The PDK used here is ASAP7 with modified .lib files: the timing, capacitance and power values were changed, while the .lef, .gds and wire RC files are unchanged. All results below are for the modified .lib, and differ from what the original PDK gives.

--- config.mk ---
export PLATFORM = asap7
export DESIGN_NAME = pipe_stage_reg
export DESIGN_NICKNAME = d
export VERILOG_FILES = /design/src/rtl/pipe_stage_reg.sv
export SDC_FILE = /design/constraint.sdc
export NUM_CORES = 1
export LEC_CHECK = 0
export ABC_AREA = 1
export BUFFER_PORTS_ARGS = -buffer_cell BUFx4_ASAP7_75t_R
export CAP_MARGIN = 20
export CORE_MARGIN = 1.5
export CORE_UTILIZATION = 45
export CORNER = TC
export CTS_CLUSTER_SIZE = 16
export DETAILED_ROUTE_END_ITERATION = 12
export GPL_ROUTABILITY_DRIVEN = 0
export PLACE_DENSITY = 0.78
export SETUP_SLACK_MARGIN = 15.0
export SYNTH_ARGS = -nofsm -noshare
export SYNTH_HDL_FRONTEND = slang
export SYNTH_SLANG_ARGS = --single-unit
export TC_NLDM_LIB_FILES = /design/modified/asap7sc7p5t_AO_RVT_TT_nldm_211120.lib /design/modified/asap7sc7p5t_INVBUF_RVT_TT_nldm_220122.lib /design/modified/asap7sc7p5t_OA_RVT_TT_nldm_211120.lib /design/modified/asap7sc7p5t_SIMPLE_RVT_TT_nldm_211120.lib /design/modified/asap7sc7p5t_SEQ_RVT_TT_nldm_220123.lib
--- constraint.sdc ---
# times in ps, capacitances in fF
create_clock -name clk -period 151 [get_ports clk]
set_clock_uncertainty 15 [all_clocks]
set_input_delay 30.2 -clock clk [delete_from_list [all_inputs] [get_ports clk]]
set_output_delay 30.2 -clock clk [all_outputs]
set_load 3 [all_outputs]
--- src/rtl/pipe_stage_reg.sv ---
// Y86-64 pipeline stage register with stall/bubble control, a valid flag,
// a saturating consecutive-stall counter with timeout, and a sticky error
// for simultaneous stall and bubble requests.
module pipe_stage_reg #(
  parameter int unsigned      NUM_VAL   = 2,
  parameter int unsigned      VAL_W     = 64,
  parameter logic [2:0]       STAT_BUB  = 3'd0,
  parameter logic [3:0]       BUB_ICODE = 4'h1,
  parameter logic [3:0]       RNONE     = 4'hF,
  parameter int unsigned      CNT_W     = 4,
  parameter logic [CNT_W-1:0] MAX_STALL = 4'd8
) (
  input  logic                     clk,
  input  logic                     rst_n,
  input  logic                     stall,
  input  logic                     bubble,
  input  logic [2:0]               in_stat,
  input  logic [3:0]               in_icode,
  input  logic [3:0]               in_ifun,
  input  logic [3:0]               in_rA,
  input  logic [3:0]               in_rB,
  input  logic [NUM_VAL*VAL_W-1:0] in_val,
  output logic [2:0]               out_stat,
  output logic [3:0]               out_icode,
  output logic [3:0]               out_ifun,
  output logic [3:0]               out_rA,
  output logic [3:0]               out_rB,
  output logic [NUM_VAL*VAL_W-1:0] out_val,
  output logic                     out_valid,
  output logic [CNT_W-1:0]         stall_cnt,
  output logic                     stall_timeout,
  output logic                     ctl_err
);

  logic [2:0]               r_stat;
  logic [3:0]               r_icode;
  logic [3:0]               r_ifun;
  logic [3:0]               r_rA;
  logic [3:0]               r_rB;
  logic [NUM_VAL*VAL_W-1:0] r_val;
  logic                     r_valid;
  logic [CNT_W-1:0]         r_stall_cnt;
  logic                     r_ctl_err;
  logic                     w_cnt_sat;

  assign w_cnt_sat = (r_stall_cnt == '1);

  // Datapath: stall holds (even over bubble), bubble injects a NOP, otherwise load.
  always_ff @(posedge clk or negedge rst_n) begin
    if (!rst_n) begin
      r_stat  <= STAT_BUB;
      r_icode <= BUB_ICODE;
      r_ifun  <= '0;
      r_rA    <= RNONE;
      r_rB    <= RNONE;
      r_val   <= '0;
      r_valid <= 1'b0;
    end else if (stall) begin
      r_stat  <= r_stat;
      r_icode <= r_icode;
      r_ifun  <= r_ifun;
      r_rA    <= r_rA;
      r_rB    <= r_rB;
      r_val   <= r_val;
      r_valid <= r_valid;
    end else if (bubble) begin
      r_stat  <= STAT_BUB;
      r_icode <= BUB_ICODE;
      r_ifun  <= '0;
      r_rA    <= RNONE;
      r_rB    <= RNONE;
      r_val   <= '0;
      r_valid <= 1'b0;
    end else begin
      r_stat  <= in_stat;
      r_icode <= in_icode;
      r_ifun  <= in_ifun;
      r_rA    <= in_rA;
      r_rB    <= in_rB;
      r_val   <= in_val;
      r_valid <= 1'b1;
    end
  end

  // Consecutive-stall counter: counts up while stalled, saturates, clears otherwise.
  always_ff @(posedge clk or negedge rst_n) begin
    if (!rst_n) begin
      r_stall_cnt <= '0;
    end else if (stall) begin
      if (!w_cnt_sat) begin
        r_stall_cnt <= r_stall_cnt + 1'b1;
      end
    end else begin
      r_stall_cnt <= '0;
    end
  end

  // Sticky flag for a stall and a bubble requested in the same cycle.
  always_ff @(posedge clk or negedge rst_n) begin
    if (!rst_n) begin
      r_ctl_err <= 1'b0;
    end else if (stall && bubble) begin
      r_ctl_err <= 1'b1;
    end
  end

  assign out_stat      = r_stat;
  assign out_icode     = r_icode;
  assign out_ifun      = r_ifun;
  assign out_rA        = r_rA;
  assign out_rB        = r_rB;
  assign out_val       = r_val;
  assign out_valid     = r_valid;
  assign stall_cnt     = r_stall_cnt;
  assign stall_timeout = (r_stall_cnt >= MAX_STALL);
  assign ctl_err       = r_ctl_err;

endmodule

--- asap7_excerpts/config.mk ---
# Excerpt of asap7/config.mk
# A value set with ?= is a default, which the design's own settings replace.
export DONT_USE_CELLS          = *x1p*_ASAP7* *xp*_ASAP7*
export DONT_USE_CELLS          += SDF* ICG*
export PLACE_DENSITY ?= 0.60
export MIN_ROUTING_LAYER       ?= M2
export MIN_CLK_ROUTING_LAYER   ?= M4
export MAX_ROUTING_LAYER       ?= M7
--- asap7_excerpts/tech.lef ---
# Excerpt of asap7/lef/asap7_tech_1x_201209.lef
LAYER M2
  TYPE ROUTING ;
  DIRECTION HORIZONTAL ;
  WIDTH 0.018 ;
  PITCH 0.045 0.036 ;
END M2
LAYER M3
  TYPE ROUTING ;
  DIRECTION VERTICAL ;
  PITCH 0.036 ;
  WIDTH 0.018 ;
END M3
LAYER M4
  TYPE ROUTING ;
  DIRECTION HORIZONTAL ;
  PITCH 0.048 ;
  WIDTH 0.024 ;
END M4
LAYER M5
  TYPE ROUTING ;
  DIRECTION VERTICAL ;
  PITCH 0.048 ;
  WIDTH 0.024 ;
END M5
LAYER M6
  TYPE ROUTING ;
  DIRECTION HORIZONTAL ;
  PITCH 0.064 ;
  WIDTH 0.032 ;
END M6
LAYER M7
  TYPE ROUTING ;
  DIRECTION VERTICAL ;
  PITCH 0.064 ;
  WIDTH 0.032 ;
  TYPE ROUTING ;
  DIRECTION VERTICAL ;
END M7
# Excerpt of asap7/lef/asap7sc7p5t_28_R_1x_220121a.lef
SITE asap7sc7p5t
  CLASS CORE ;
  SIZE 0.054 BY 0.270 ;
END asap7sc7p5t
--- asap7_excerpts/setRC.tcl ---
# Excerpt of asap7/setRC.tcl
# kohm/um and fF/um, for estimates until the routed wires are extracted.
set_layer_rc -layer M2 -resistance 4.62311E-02 -capacitance 1.84542E-01
set_layer_rc -layer M3 -resistance 3.63251E-02 -capacitance 1.53955E-01
set_layer_rc -layer M4 -resistance 2.03083E-02 -capacitance 1.89434E-01
set_layer_rc -layer M5 -resistance 1.93005E-02 -capacitance 1.71593E-01
set_layer_rc -layer M6 -resistance 1.18619E-02 -capacitance 1.76146E-01
set_layer_rc -layer M7 -resistance 1.25311E-02 -capacitance 1.47030E-01
set_wire_rc -signal -resistance 3.23151E-02 -capacitance 1.73323E-01
set_wire_rc -clock -resistance 5.13971E-02 -capacitance 1.44549E-01
--- asap7_excerpts/modified/cells.lib ---
/* modified .lib (not the original values) */
/* Excerpt of the modified library that the flow read. Cells: for some kinds of gate, the type with
   the most total area after synthesis of run 1. It also covers part of the worst setup path after
   layout of run 1. Some of that path's arcs have their delay table, with only the index points near
   the path's slews and loads. Further tables are examples, with their first few index points only.
   All files have the units and conditions of the first. Everything else is left out. */
/* /design/modified/asap7sc7p5t_AO_RVT_TT_nldm_211120.lib (modified) */
library (asap7sc7p5t_AO_RVT_TT_nldm_211120) {
  delay_model : table_lookup;
  capacitive_load_unit (1,ff);
  leakage_power_unit : "1pW";
  time_unit : "1ps";
  voltage_unit : "1V";
  nom_voltage : 0.7;
  lu_table_template (delay_template_7x7_x1) {
    variable_1 : input_net_transition;
    variable_2 : total_output_net_capacitance;
  }
  power_lut_template (power_template_7x7_x1) {
    variable_1 : input_transition_time;
    variable_2 : total_output_net_capacitance;
  }
  cell (AO21x2_ASAP7_75t_R) {
    area : 0.10206;
    leakage_power () {
      value : 356.45;
    }
    pin (Y) {
      direction : output;
      function : "(A1 * A2) + (B)";
      timing () {
        related_pin : "A1";
        timing_sense : positive_unate;
        timing_type : combinational;
        cell_rise (delay_template_7x7_x1) {
          index_1 ("5, 10, 20");
          index_2 ("1.44, 2.88");
          values ( \
            "19.0671, 22.5074", \
            "20.1443, 23.5785", \
            "22.2384, 25.6554" \
          );
        }
      }
      internal_power () {
        related_pin : "B";
        when : "(!A1 * !A2)";
        rise_power (power_template_7x7_x1) {
          index_1 ("5, 10");
          index_2 ("1.44, 2.88");
          values ( \
            "0.155477, 0.163217", \
            "0.152162, 0.159539" \
          );
        }
      }
    }
    pin (A1) {
      direction : input;
      capacitance : 0.628663;
      rise_capacitance : 0.628663;
      fall_capacitance : 0.620106;
    }
    pin (A2) {
      direction : input;
      capacitance : 0.646134;
      rise_capacitance : 0.646134;
      fall_capacitance : 0.64568;
    }
    pin (B) {
      direction : input;
      capacitance : 0.646864;
      rise_capacitance : 0.638683;
      fall_capacitance : 0.646864;
    }
  }
}
/* /design/modified/asap7sc7p5t_INVBUF_RVT_TT_nldm_220122.lib (modified) */
library (asap7sc7p5t_INVBUF_RVT_TT_nldm_211120) {
  lu_table_template (delay_template_7x7_x1) {
    variable_1 : input_net_transition;
    variable_2 : total_output_net_capacitance;
  }
  cell (BUFx12f_ASAP7_75t_R) {
    area : 0.26244;
    leakage_power () {
      value : 965.883;
    }
    pin (Y) {
      direction : output;
      function : "A";
    }
    pin (A) {
      direction : input;
      capacitance : 2.78803;
      rise_capacitance : 2.78803;
      fall_capacitance : 2.78628;
    }
  }
  cell (BUFx4f_ASAP7_75t_R) {
    area : 0.11664;
    pin (Y) {
      direction : output;
      function : "A";
      timing () {
        related_pin : "A";
        timing_sense : positive_unate;
        timing_type : combinational;
        cell_rise (delay_template_7x7_x1) {
          index_1 ("20, 40");
          index_2 ("2.88, 5.76, 11.52");
          values ( \
            "17.5862, 20.2806, 25.2108", \
            "21.7745, 24.5534, 29.5464" \
          );
        }
      }
    }
    pin (A) {
      direction : input;
      capacitance : 1.19499;
      rise_capacitance : 1.19499;
      fall_capacitance : 1.19446;
    }
  }
  cell (INVx1_ASAP7_75t_R) {
    area : 0.04374;
    leakage_power () {
      value : 57.2979;
    }
    pin (Y) {
      direction : output;
      function : "!A";
      timing () {
        related_pin : "A";
        timing_sense : negative_unate;
        timing_type : combinational;
        cell_rise (delay_template_7x7_x1) {
          index_1 ("20, 40, 80");
          index_2 ("1.44, 2.88");
          values ( \
            "13.7417, 19.0481", \
            "18.6287, 25.4125", \
            "25.311, 34.8666" \
          );
        }
      }
    }
    pin (A) {
      direction : input;
      capacitance : 0.706718;
      rise_capacitance : 0.706718;
      fall_capacitance : 0.706398;
    }
  }
}
/* /design/modified/asap7sc7p5t_OA_RVT_TT_nldm_211120.lib (modified) */
library (asap7sc7p5t_OA_RVT_TT_nldm_211120) {
  lu_table_template (delay_template_7x7_x1) {
    variable_1 : input_net_transition;
    variable_2 : total_output_net_capacitance;
  }
  cell (OA22x2_ASAP7_75t_R) {
    area : 0.1458;
    leakage_power () {
      value : 282.433;
    }
    pin (Y) {
      direction : output;
      function : "(A1 * B1) + (A1 * B2) + (A2 * B1) + (A2 * B2)";
      timing () {
        related_pin : "A1";
        timing_sense : positive_unate;
        timing_type : combinational;
        cell_rise (delay_template_7x7_x1) {
          index_1 ("5, 10, 20");
          index_2 ("1.44, 2.88, 5.76");
          values ( \
            "15.6735, 18.3061, 22.8381", \
            "16.7378, 19.3619, 23.897", \
            "19.1387, 21.756, 26.2827" \
          );
        }
      }
    }
    pin (A1) {
      direction : input;
      capacitance : 0.53629;
      rise_capacitance : 0.529765;
      fall_capacitance : 0.53629;
    }
    pin (A2) {
      direction : input;
      capacitance : 0.574146;
      rise_capacitance : 0.574146;
      fall_capacitance : 0.573571;
    }
    pin (B1) {
      direction : input;
      capacitance : 0.490149;
      rise_capacitance : 0.490071;
      fall_capacitance : 0.490149;
    }
    pin (B2) {
      direction : input;
      capacitance : 0.543566;
      rise_capacitance : 0.543566;
      fall_capacitance : 0.536904;
    }
  }
}
/* /design/modified/asap7sc7p5t_SIMPLE_RVT_TT_nldm_211120.lib (modified) */
library (asap7sc7p5t_SIMPLE_RVT_TT_nldm_211120) {
  lu_table_template (delay_template_7x7_x1) {
    variable_1 : input_net_transition;
    variable_2 : total_output_net_capacitance;
  }
  power_lut_template (power_template_7x7_x1) {
    variable_1 : input_transition_time;
    variable_2 : total_output_net_capacitance;
  }
  cell (NAND2x1_ASAP7_75t_R) {
    area : 0.08748;
    leakage_power () {
      value : 140.503;
    }
    pin (Y) {
      direction : output;
      function : "(!A) + (!B)";
      timing () {
        related_pin : "A";
        timing_sense : negative_unate;
        timing_type : combinational;
        cell_rise (delay_template_7x7_x1) {
          index_1 ("5, 10, 20");
          index_2 ("0.72, 1.44, 2.88");
          values ( \
            "7.57528, 9.73915, 13.9596", \
            "8.82752, 11.0624, 15.2688", \
            "11.498, 13.6908, 17.9493" \
          );
        }
      }
    }
    pin (A) {
      direction : input;
      capacitance : 1.18822;
      rise_capacitance : 1.18822;
      fall_capacitance : 1.14477;
    }
    pin (B) {
      direction : input;
      capacitance : 1.1884;
      rise_capacitance : 1.18661;
      fall_capacitance : 1.1884;
    }
  }
  cell (NOR2x1_ASAP7_75t_R) {
    area : 0.08748;
    leakage_power () {
      value : 184.641;
    }
    pin (Y) {
      direction : output;
      function : "(!A * !B)";
      timing () {
        related_pin : "A";
        timing_sense : negative_unate;
        timing_type : combinational;
        cell_rise (delay_template_7x7_x1) {
          index_1 ("5, 10");
          index_2 ("0.72, 1.44");
          values ( \
            "7.12204, 9.27502", \
            "8.27587, 10.4459" \
          );
        }
      }
      internal_power () {
        related_pin : "B";
        rise_power (power_template_7x7_x1) {
          index_1 ("5, 10");
          index_2 ("0.72, 1.44");
          values ( \
            "0.244047, 0.24883", \
            "0.23631, 0.243669" \
          );
        }
      }
    }
    pin (A) {
      direction : input;
      capacitance : 0.971319;
      rise_capacitance : 0.934831;
      fall_capacitance : 0.971319;
    }
    pin (B) {
      direction : input;
      capacitance : 0.986665;
      rise_capacitance : 0.986665;
      fall_capacitance : 0.984269;
    }
  }
  cell (TIEHIx1_ASAP7_75t_R) {
    area : 0.04374;
    leakage_power () {
      value : 1.13111;
    }
    pin (H) {
      direction : output;
      function : "1";
    }
  }
}
/* /design/modified/asap7sc7p5t_SEQ_RVT_TT_nldm_220123.lib (modified) */
library (asap7sc7p5t_SEQ_RVT_TT_nldm_220123) {
  lu_table_template (delay_template_7x7) {
    variable_1 : input_net_transition;
    variable_2 : total_output_net_capacitance;
  }
  power_lut_template (passive_power_template_7x1) {
    variable_1 : input_transition_time;
  }
  cell (DFFASRHQNx1_ASAP7_75t_R) {
    area : 0.37908;
    leakage_power () {
      value : 637.707;
    }
    pin (QN) {
      direction : output;
      function : "IQN";
      timing () {
        related_pin : "CLK";
        timing_sense : non_unate;
        timing_type : rising_edge;
        cell_fall (delay_template_7x7) {
          index_1 ("5, 10, 20");
          index_2 ("2.88, 5.76");
          values ( \
            "65.1996, 78.2259", \
            "66.877, 79.9033", \
            "70.137, 83.1656" \
          );
        }
      }
    }
    pin (CLK) {
      direction : input;
      capacitance : 0.527705;
      rise_capacitance : 0.527705;
      fall_capacitance : 0.525649;
      internal_power () {
        when : "(!D * !RESETN * !SETN * !QN)";
        rise_power (passive_power_template_7x1) {
          index_1 ("5, 10");
          values ( \
            "0.267014, 0.264108" \
          );
        }
      }
    }
    pin (D) {
      direction : input;
      capacitance : 0.640314;
      rise_capacitance : 0.640314;
      fall_capacitance : 0.636981;
    }
    pin (RESETN) {
      direction : input;
      capacitance : 0.843361;
      rise_capacitance : 0.843361;
      fall_capacitance : 0.840549;
    }
    pin (SETN) {
      direction : input;
      capacitance : 1.23057;
      rise_capacitance : 1.22805;
      fall_capacitance : 1.23057;
    }
    ff (IQN,IQNN) {
      clear : "!SETN";
      clocked_on : "CLK";
      next_state : "!D";
      preset : "!RESETN";
    }
  }
}
Results with the modified .lib:
Cells and area after synthesis of run 1, for the excerpt's cell types
instances and area
  cell type                      count  area (µm²)
  DFFASRHQNx1                    153    57.999
  NOR2x1                         142    12.422
  AO21x2                         99     10.104
  INVx1                          154    6.736
  BUFx12f                        12     3.149
  OA22x2                         9      1.312
  NAND2x1                        2      0.175
  TIEHIx1                        1      0.044
  types not in the excerpt (11)  72     6.576
  total                          644    98.517

Worst setup path after layout of run 1, arc by arc
With extracted wires. A load is pins plus wire; the timer also models wire resistance, so a delay can differ from the table's value at that load.

launch
  path kind = register to output
  launch clock arrival = 74.4 ps

arcs
  cell type    arc        edge in and out  input wire delay (ps)  input transition (ps)  fanout  load capacitance (fF)  arc delay (ps)  arrival at the output (ps)
  DFFASRHQNx1  CLK -> QN  rise -> fall     0.0                    16.3                   2       3.04                   69.4            143.8
  INVx1        A -> Y     fall -> rise     0.8                    38.7                   1       2.07                   21.1            165.7
  BUFx4f       A -> Y     rise -> rise     0.4                    25.5                   1       3.40                   19.0            185.1

at the end point
  arrival = 185.7 ps
  data required time = 105.8 ps
  path slack = -79.9 ps

Results with the modified .lib:
==> key figures, run 1 <==
Status
  • Status: complete, but fails checks
  • Failing checks: setup timing

Synth
  • Syn Area/Cell: ~0.15 um^2
  • #FFs+latches synth: about 150
  • Yosys synthesis warning count: 1
  • Cells after Synth: approximately 640
  • Post-synthesis sequential area ratio: 0.589
  • Unique masters post-synth: 19
  • Post-Syn Area: 98.5 um^2

Setup path
  • WP data required: ~110 ps
  • CP max FO: 2
  • Worst setup EP type: output pin
  • Crit path DAT: roughly 190 ps
  • CP Launch Type: register
  • CP Class: reg2out
  • R2R depth: 6

STA
  • Final worst-path cycle share: 1.53
  • RSZ-0062 raised after global routing: true
  • PnR worst setup slack: -79.9 ps
  • Tmin final: roughly 230 ps
  • Slew Limit Fails: 0
  • Worst slew pin tran: between 80 and 90 ps
  • # setup viols final: around 160
  • Relative slew slack: 0.730
  • Hold Vio Cnt, Final: 0
  • F_max: about 4300 MHz

GRT
  • Vias in the first global route: 9,599
  • Global-route wire length before repair: 5300 um
  • Largest net degree at the start of global routing: between 40 and 50
  • Total track usage: 0.132
  • Total gr overflow: 0

Clocking
  • Total CTS buffers: 17
  • Root Driver: BUFx4
  • Skew-Pair Late Insertion Delay: a little over 70 ps
  • Clock-pin slew on the worst setup and hold paths: roughly 16 ps
  • TritonCTS clock tree: done
  • Sink Count: 153
  • Clock Tree Buf Depth: 2
  • H-tree depth: 4

Detailed routing
  • Via count: around 11,000
  • DRC: 0
  • Drt total wl: between 4000 and 5000 um
  • TritonRoute pass-1 iters: 4
  • First DRT Iteration DRCs: ~190
  • Vias per std cell: 6.25
  • Wire length per cell: roughly 2.4 um
  • DRT antenna net count: 0

Placed design
  • Dpl ws: -16.9 ps
  • Input/output buffers: 304
  • Area of placed instances: between 100 and 150 um^2
  • HPWL after detailed placement: around 2000 um

Power
  • PwrDens: 17,300 nW/um^2
  • Static Leak: around 0.24 uW
  • Peak VDD IR: 9.50 mV

Finish
  • Antenna diode count: 0
  • Nets: 1,865
  • Synth-to-layout area growth: 94.5%
  • Final Cell Area: approximately 190 um^2
  • Share of cells above drive strength 1: 0.624

Floorplanning
  • Core area: 215 um^2
  • Die width: 17.8 um
  • I/O Pins: a little over 300
  • Initial core utilization: 0.458
  • Core Rows: 54
  • DIE HEIGHT: 17.8 um
  • Die area: 317 um^2

Worst hold path
  • Hold Crit Class: in2reg
  • Hold Path Stages: 5

Job
  • Max-cap violation count: 0
[area by class of cell]
cell class                      instances  area (um^2)
Timing Repair Buffer                  932         83.3
Multi-Input combinational cell        301         28.7
Clock buffer                           20         3.85
Sequential cell                       153         58.0
Clock inverter                          9         1.02
Inverter                              156         6.98
Fill cell                             566         23.3
Tap cell                              108         3.15
Tie cell                              153         6.69
[synth_stat cells]
master	count	area share
AO21x1	42	0.037
BUFx6f	1	0.0015
INVx1	154	0.068
DFFASRHQNx1	153	0.59
OA22x2	9	0.013
AO21x2	99	0.10
INVx6	1	0.0012
NAND3x1	1	0.0016
OA21x2	1	0.0010
NOR3x1	1	0.0016
NOR2x2	1	0.0015
BUFx3	14	0.012
TIEHIx1	1	0.00044
NOR2x1	142	0.13
NAND2x1	2	0.0018
BUFx12f	12	0.032
BUFx2	6	0.0044
OAI21x1	3	0.0036
INVx2	1	0.00059
[what timing repair did]
| action | in CTS | in global routing |
|---|---|---|
| hold endpoints to repair | 305 | 141 |
| endpoints found under the setup margin | 158 | 270 |
| setup buffers | 127 | 45 |
| gates resized for setup | 160 | 2 |
| pin swaps | 2 | 1 |
| hold buffers | 276 | 175 |
[cell usage in the layout (no fill, tap or decap), drive strengths merged]
cell,instances
BUF,952
INV,164
DFFASRHQN,153
TIEHI,153
NOR2,143
AO21,141
OA22,9
OAI21,3
NAND2,2
OA21,1
NAND3,1
NOR3,1
CKINVDC,1
[logic make-up after synthesis]
group | count (synthesis) | share of synthesized area
buffers and inverters | 189 | 0.120
AO/OA/AOI/OAI | 154 | 0.158
flip-flops | 153 | 0.589
AND/OR/NAND/NOR | 147 | 0.133
other | 1 | 0.000444
[through the flow]
stage | hold slack (ps) | total power, uW | TNS (ps) | instances | util
after CTS | -31.8 | 3140 | -9427 | 1645 | 0.827
final | 4.38 | 3310 | -10136 | 1832 | 0.892
after floorplan | -10.7 | 1440 | -8.86 | 796 | -
after global routing | 0.735 | 3370 | -10977 | 1832 | 0.892
after global placement | 36.9 | 1770 | -1914 | 1213 | 0.647
after detailed placement | 36.5 | 1780 | -2059 | 1213 | 0.647
[registers in the layout (all words and copies together), names as in the netlist]
register   count
ctl_err        1
out_icode      4
out_ifun       4
out_rA         4
out_rB         4
out_stat       3
out_val      128
out_valid      1
stall_cnt      4
[power breakdown]
part / total [uW] / internal (uW) / switching (uW)
registers: 1040 / 967 / 72.9
clock network: 1120 / 558 / 559
logic: 1150 / 632 / 522
total: 3310 / 2160 / 1150
[worst max-delay path, cell delays in order (launching register included)]
cell and delay (ps):
DFFASRHQNx1 69, INVx1 21, BUFx4f 19
[worst paths after layout]
| path | startpoint | end | slack, ps |
|---|---|---|---|
| setup reg to reg | stall_cnt[2] | stall_cnt[0] | -25 |
| setup / recovery | out_val[125] | out_val[125] | -80 |
| max in group asynchronous | rst_n | out_rA[2] | 37 |
| hold / removal | in_rB[2] | out_rB[2] | 4 |
| min in group asynchronous | rst_n | out_val[41] | 10 |
| hold reg to reg | stall_cnt[3] | stall_cnt[1] | 51 |
[per-layer routing]
metal / global-route usage / routed length (um) / up-vias / share of wire
M7: 0 / 0 / - / 0
M6: 0 / 0 / 0 / 0
M5: 0.0414 / 232 / 0 / 0.052
M4: 0.0661 / 710 / 241 / 0.16
M3: 0.275 / 2320 / 1394 / 0.52
M2: 0.262 / 1170 / 5921 / 0.26
M1: - / - / 3902 / -
(Power assumes the default switching activity.)
==> inputs of run 2 (changes only) <==
CORE_ASPECT_RATIO = 0.75   (was unset)
TNS_END_PERCENT = 1   (was unset)
Results with the modified .lib:
==> run 2 against run 1 <==
  * Final cell count is 8.4% lower
  * The flow still finishes with violations (setup timing)
  * Sequential cell count unchanged
  * Power is 5.6% lower
  * Critical path depth unchanged
  * Core utilization fell by 6.6 points
  * Maximum frequency increased by 2.9%
==> key figures, run 2 (synthesis gave the netlist of run 1 again) <==
Status
  • Status: complete, but fails checks
  • Failing checks: setup timing

Finish
  • Most frequent cells in the layout: BUFx2, DFFASRHQNx1, TIEHIx1, INVx1
  • Share of cells above drive strength 1: 0.591 (-0.0330)
  • Most common cell after layout, fill and taps aside: BUFx2
  • Final std cells w/o fill: 1,679 (-8.4%)
  • Nets: 1,725 (-7.5%)
  • Max FFs per register: 128 (unchanged)
  • Final Cell Area: 179 um^2 (-6.7%)
  • Antenna diode count: 0 (unchanged)
  • Synth-to-layout area growth: 81.6%
  • Final core occ: 0.826 (-0.0655)

Power
  • Share of power burned in registers: 0.334 (+0.020)
  • Combinational share of power: 0.317 (-0.032)
  • PwrDens: 17,500 nW/um^2 (+1.1%)
  • Switching power share of the total: 0.353 (+0.00498)
  • Internal Power: 2020 uW (-6.3%)
  • Static Leak: 0.221 uW (-9.2%)
  • Portion of total power attributed to the clock network: 0.349 (+0.012)
  • Sw power: 1100 uW (-4.3%)
  • Peak VDD IR: 8.12 mV (-15%)

Floorplanning
  • DIE HEIGHT: 15.8 um (-11%)
  • Die area: 318 um^2 (+0.29%)
  • I/O Pins: 305 (unchanged)
  • Core Rows: 47 (-13%)
  • Initial core utilization: 0.455 (-0.00340)
  • Die width: 20.1 um (+13%)
  • Core area: 217 um^2 (+0.75%)

Worst hold path
  • Worst hold start: stall
  • Hold Path End: out_val[110]
  • Hold Crit Class: in2reg
  • Hold Path Stages: 4 (-1)

GRT
  • Total gr overflow: 0 (unchanged)
  • Largest net degree at the start of global routing: 36 (-25%)
  • Vias in the first global route: 8,347 (-13%)
  • Global-route wire length before repair: 4560 um (-14%)
  • Total track usage: 0.115 (-0.0170)

Placed design
  • Inst Count DP: 1,193 (-1.6%)
  • Input/output buffers: 304 (unchanged)
  • Area of placed instances: 138 um^2 (-0.75%)
  • HPWL after detailed placement: 2050 um (+1.2%)

Detailed routing
  • Wire length per cell: 2.14 um (-12%)
  • DRT antenna net count: 0 (unchanged)
  • Wire length on M2: 1020 um (-13%)
  • Vias per std cell: 6.00 (-4.0%)
  • WL M4: 637 um (-10%)
  • Drt total wl: 3590 um (-19%)
  • Via count: 10,100 (-12%)
  • DRC: 0 (unchanged)
  • TritonRoute pass-1 iters: 4 (unchanged)
  • WL M3: 1780 um (-23%)
  • First DRT Iteration DRCs: 280 (+44%)

STA
  • Final worst-path cycle share: 1.49 (-0.0436)
  • Slew Limit Fails: 0 (unchanged)
  • Hold Slack: 3.32 ps (-1.06 ps)
  • Hold Vio Cnt, Final: 0 (unchanged)
  • Tmin final: 224 ps (-6.58 ps)
  • F_max: 4460 MHz (+2.9%)
  • RSZ-0062 raised after global routing: true
  • Worst slew pin tran: 74.0 ps (-12.3 ps)
  • Setup_tns: -10,002 ps (+134 ps)
  • Relative slew slack: 0.769 (+0.0384)
  • # setup viols final: 158 (unchanged)
  • PnR worst setup slack: -73.3 ps (+6.58 ps)

Clocking
  • Clock-pin slew on the worst setup and hold paths: 17 ps (about the same)
  • Root Driver: BUFx4
  • Total CTS buffers: 17 (unchanged)
  • Sink Count: 153 (unchanged)
  • Skew-Pair Late Insertion Delay: 72 ps (about the same)
  • TritonCTS clock tree: done
  • H-tree depth: 4 (unchanged)
  • Clock Tree Buf Depth: 2 (unchanged)

Setup path
  • R2R depth: 5 (-1)
  • WP data required: 106 ps (about the same)
  • CP Launch Type: register
  • RR Startpoint: stall_cnt[3]
  • Worst setup EP type: output pin
  • CP max FO: 2 (unchanged)
  • Crit path DAT: 179 ps (-7 ps)
  • Reg-to-Reg End: stall_cnt[2]
  • Reg2Reg Setup Slack: -18 ps (+8 ps)
  • CP Class: reg2out
  • Worst Setup SP: out_val[113]

Job
  • Max-cap violation count: 0 (unchanged)
run 2: worst max-delay path by stage:
| stage | end | cells after the start |
|---|---|---|
| 2_1_floorplan | stall_cnt[2] | 4 |
| 3_5_place_dp | out_val[90] | 6 |
| 6_report | out_val[113] | 2 |
| 3_3_place_gp | out_val[20] | 6 |
| 5_1_grt | stall_timeout | 2 |
| 4_1_cts | stall_cnt[3] | 2 |
run 2: metal layers:
metal  vias up  track usage
M6           0            0
M3        1072        0.217
M2        5207        0.236
M7           -            0
M4         178       0.0756
M5           2       0.0386
M1        3623            -
run 2: critical path, stage by stage (launching register included):
cell         delay [ps]
DFFASRHQNx1          68
INVx1                19
BUFx4f               19
run 2: final cells by class:
class                           instances  area, um^2
Clock inverter                         12        1.57
Multi-Input combinational cell        301        28.7
Tap cell                               94        2.74
Timing Repair Buffer                  792        70.8
Tie cell                              153        6.69
Sequential cell                       153        58.0
Inverter                              156        6.94
Fill cell                             688        37.7
Clock buffer                           18        3.44
run 2: power by group through the flow:
stage / registers [uW] / logic (uW) / clock network, uW
after floorplan: 1050 / 385 / 0
after global placement: 1060 / 710 / 0
after detailed placement: 1060 / 716 / 0
after CTS: 1040 / 868 / 1090
after global routing: 1050 / 1020 / 1130
final: 1040 / 990 / 1090
run 2: timing repair:
action	in CTS	in global routing
hold buffers	246	207
endpoints found under the hold margin	304	115
endpoints found under the setup margin	158	178
resized for setup	159	6
pin swaps	1	6
setup buffers	3	0
run 2: metrics by stage:
step / setup slack, ps / total power (uW)
global route: -80.1 / 3200
CTS: -71.3 / 3000
detailed placement: -22.1 / 1770
floorplan: -7.73 / 1430
finish: -73.3 / 3120
global placement: -19.1 / 1770
==> inputs of run 3 (changes only) <==
CORE_UTILIZATION = 47   (was 45)
CTS_BUF_LIST = BUFx8_ASAP7_75t_R   (was unset)
CTS_CLUSTER_DIAMETER = 5   (was unset)
PLACE_DENSITY = 0.8   (was 0.78)
Results with the modified .lib:
==> run 3 against run 2 <==
  * The run still ends with setup timing unresolved
  * Critical path depth did not move
  * Non-clock buffer count fell by 163
  * Largest power group is now registers
  * Die area is 3.5% lower
  * First-iteration DRC count down 8.9%
  * Clock power decreased by 6%
  * Cell area down 6.7%
  * Maximum frequency grew 8.5%
  * Sequential cell count is the same
  * Register-to-register slack better by 2 ps
  * Sequential power barely moved
  * Core utilization down 0.25 points
  * Power fell by 5.0%
==> key figures, run 3 (synthesis gave the netlist of run 1 again) <==
Detailed routing
  • Via count: 9,179 (-9.0%)
  • First DRT Iteration DRCs: 255 (-8.9%)
  • DRT antenna net count: 0 (unchanged)
  • Drt total wl: 3330 um (-7.3%)
  • Vias per std cell: 6.07 (+1.0%)
  • TritonRoute pass-1 iters: 4 (unchanged)
  • Wire length per cell: 2.20 um (+2.9%)
  • DRC: 0 (unchanged)

Placed design
  • Dpl ws: -23.4 ps (-1.34 ps)
  • Input/output buffers: 304 (unchanged)
  • HPWL after detailed placement: 2060 um (+0.36%)

Setup path
  • CP max FO: 2 (unchanged)
  • R2R depth: 5 (unchanged)
  • Crit path DAT: 161 ps (-18 ps)
  • Crit-path cells: INVx1, BUFx4f
  • CP Launch Type: register
  • CP Class: reg2out
  • Worst Path Buf+Inv: 2 (unchanged)
  • Slowest-stage cell, CP: DFFASRHQNx1
  • RR Startpoint: stall_cnt[3]
  • Critical path's top delay family: flip-flops
  • Reg2Reg Setup Slack: -15 ps (+2 ps)
  • Worst setup EP type: output pin
  • Reg-to-Reg End: stall_cnt[0]
  • Slowest Stage Delay on Critical Path: 70 ps (+3 ps)
  • WP data required: 106 ps (about the same)

Floorplanning
  • DIE HEIGHT: 15.5 um (-1.7%)
  • Die width: 19.7 um (-1.8%)
  • Initial core utilization: 0.486 (+0.0310)
  • I/O Pins: 305 (unchanged)
  • Die area: 306 um^2 (-3.5%)
  • Core area: 203 um^2 (-6.4%)
  • Core Rows: 45 (-4.3%)

Worst hold path
  • Worst hold start: in_val[82]
  • Hold Path Stages: 3 (-1)
  • Hold Crit Class: in2reg
  • Hold Path End: out_val[82]

STA
  • Tmin final: 207 ps (-17.6 ps)
  • Relative slew slack: 0.687 (-0.0820)
  • Final worst-path cycle share: 1.37 (-0.117)
  • Worst slew pin tran: 100 ps (+26.2 ps)
  • PnR worst setup slack: -55.7 ps (+17.6 ps)
  • F_max: 4840 MHz (+8.5%)
  • Hold Vio Cnt, Final: 0 (unchanged)
  • # setup viols final: 159 (+0.63%)
  • Slew Limit Fails: 0 (unchanged)
  • Setup_tns: -7122 ps (+2880 ps)
  • RSZ-0062 raised after global routing: true

Finish
  • Antenna diode count: 0 (unchanged)
  • Nets: 1,562 (-9.4%)
  • Most frequent cells in the layout: BUFx2, INVx1, DFFASRHQNx1, TIEHIx1, BUFx4f
  • Synth-to-layout area growth: 69.5%
  • Most common cell after layout, fill and taps aside: BUFx2
  • Share of cells above drive strength 1: 0.543 (-0.0479)
  • # fillers: 705 (+2.5%)
  • Max FFs per register: 128 (unchanged)

GRT
  • Global-route wire length before repair: 4650 um (+1.9%)
  • Vias in the first global route: 8,510 (+2.0%)
  • Total gr overflow: 0 (unchanged)
  • Total track usage: 0.120 (+0.00539)
  • Largest net degree at the start of global routing: 65 (+81%)

Job
  • Max-cap violation count: 0 (unchanged)

Clocking
  • TritonCTS clock tree: done
  • H-tree depth: 4 (unchanged)
  • Clock-pin slew on the worst setup and hold paths: 17 ps (about the same)
  • Sink Count: 153 (unchanged)
  • Skew-Pair Late Insertion Delay: 53 ps (-19 ps)
  • Root Driver: BUFx8
  • Total CTS buffers: 17 (unchanged)
  • Clock Tree Buf Depth: 2 (unchanged)

Status
  • Failing checks: setup timing
  • Status: complete, but fails checks

Power
  • Peak VDD IR: 11.5 mV (+42%)
  • PwrDens: 17,800 nW/um^2 (+1.8%)
  • Static Leak: 0.208 uW (-6.3%)
[run 3: changes by cell type in the layout (fill, tap and decap cells not counted)]
cell,change
BUFx10,-18
BUFx2,-168
BUFx24,+1
BUFx3,+2
BUFx4,-1
BUFx4f,+1
BUFx6f,+2
BUFx8,+19
INVx1,+1
INVx3,+1
INVx4,-2
NOR2x1,+1
NOR2x2,-1
[run 3: worst max path at each step]
| stage | slack (ps) | from | to | depth (start not counted) |
|---|---|---|---|---|
| after global placement | -22 | stall | out_val[10] | 4 |
| after floorplan | -8 | stall_cnt[0] | stall_cnt[2] | 4 |
| after global routing | -62 | out_val[104] | out_val[104] | 2 |
| after CTS | -52 | stall_cnt[3] | stall_cnt[3] | 2 |
| final | -56 | out_val[104] | out_val[104] | 2 |
| after detailed placement | -23 | stall | out_val[41] | 4 |
[run 3: what timing repair did]
action	4_1_cts	5_1_grt
gates cloned	0	0
setup buffers	4	5
pin swaps	1	0
hold endpoints to repair	243	44
setup endpoints to repair	158	158
gates resized for setup	156	1
hold buffers	236	44
[run 3: metrics by stage]
step / power, uW / cell area (um^2) / util / hold WS (ps) / cells
finish: 2970 / 167 / 0.824 / 2.78 / 1513
CTS: 2920 / 163 / 0.805 / 0.0153 / 1464
detailed placement: 1780 / 139 / 0.683 / 23.4 / 1193
floorplan: 1430 / 105 / - / -10.7 / 796
global placement: 1770 / 139 / 0.683 / 23.0 / 1193
global route: 3040 / 167 / 0.824 / -1.08 / 1513
[run 3: routing by layer]
layer | part of all wire | up-vias | wire length, um | global-route usage
M5 | 0.051 | 2 | 169 | 0.0371
M3 | 0.46 | 952 | 1550 | 0.229
M6 | 0 | 0 | 0 | 0
M4 | 0.18 | 170 | 595 | 0.0710
M7 | 0 | - | 0 | 0
M1 | - | 3298 | - | -
M2 | 0.31 | 4757 | 1020 | 0.256
[run 3: power breakdown]
group          total [uW]  internal (uW)  switching (uW)
sequential           1040            965            76.9
clock                1030            477             549
combinational         902            476             426
[run 3: layout make-up]
type | count | area (um^2) | share of cell area
Clock buffer | 19 | 3.32 | 0.0199
Clock inverter | 12 | 1.53 | 0.00917
Inverter | 156 | 6.93 | 0.0415
Multi-Input combinational cell | 301 | 28.6 | 0.171
Sequential cell | 153 | 58.0 | 0.347
Tap cell | 90 | 2.62 | 0.0157
Tie cell | 153 | 6.69 | 0.0401
Timing Repair Buffer | 629 | 59.3 | 0.355
[run 3: worst register-to-register path: stages, from the launching register on]
cell	delay [ps]
DFFASRHQNx1	64
INVx2	20
BUFx3	19
BUFx6f	13
NAND3x1	8
OAI21x1	9
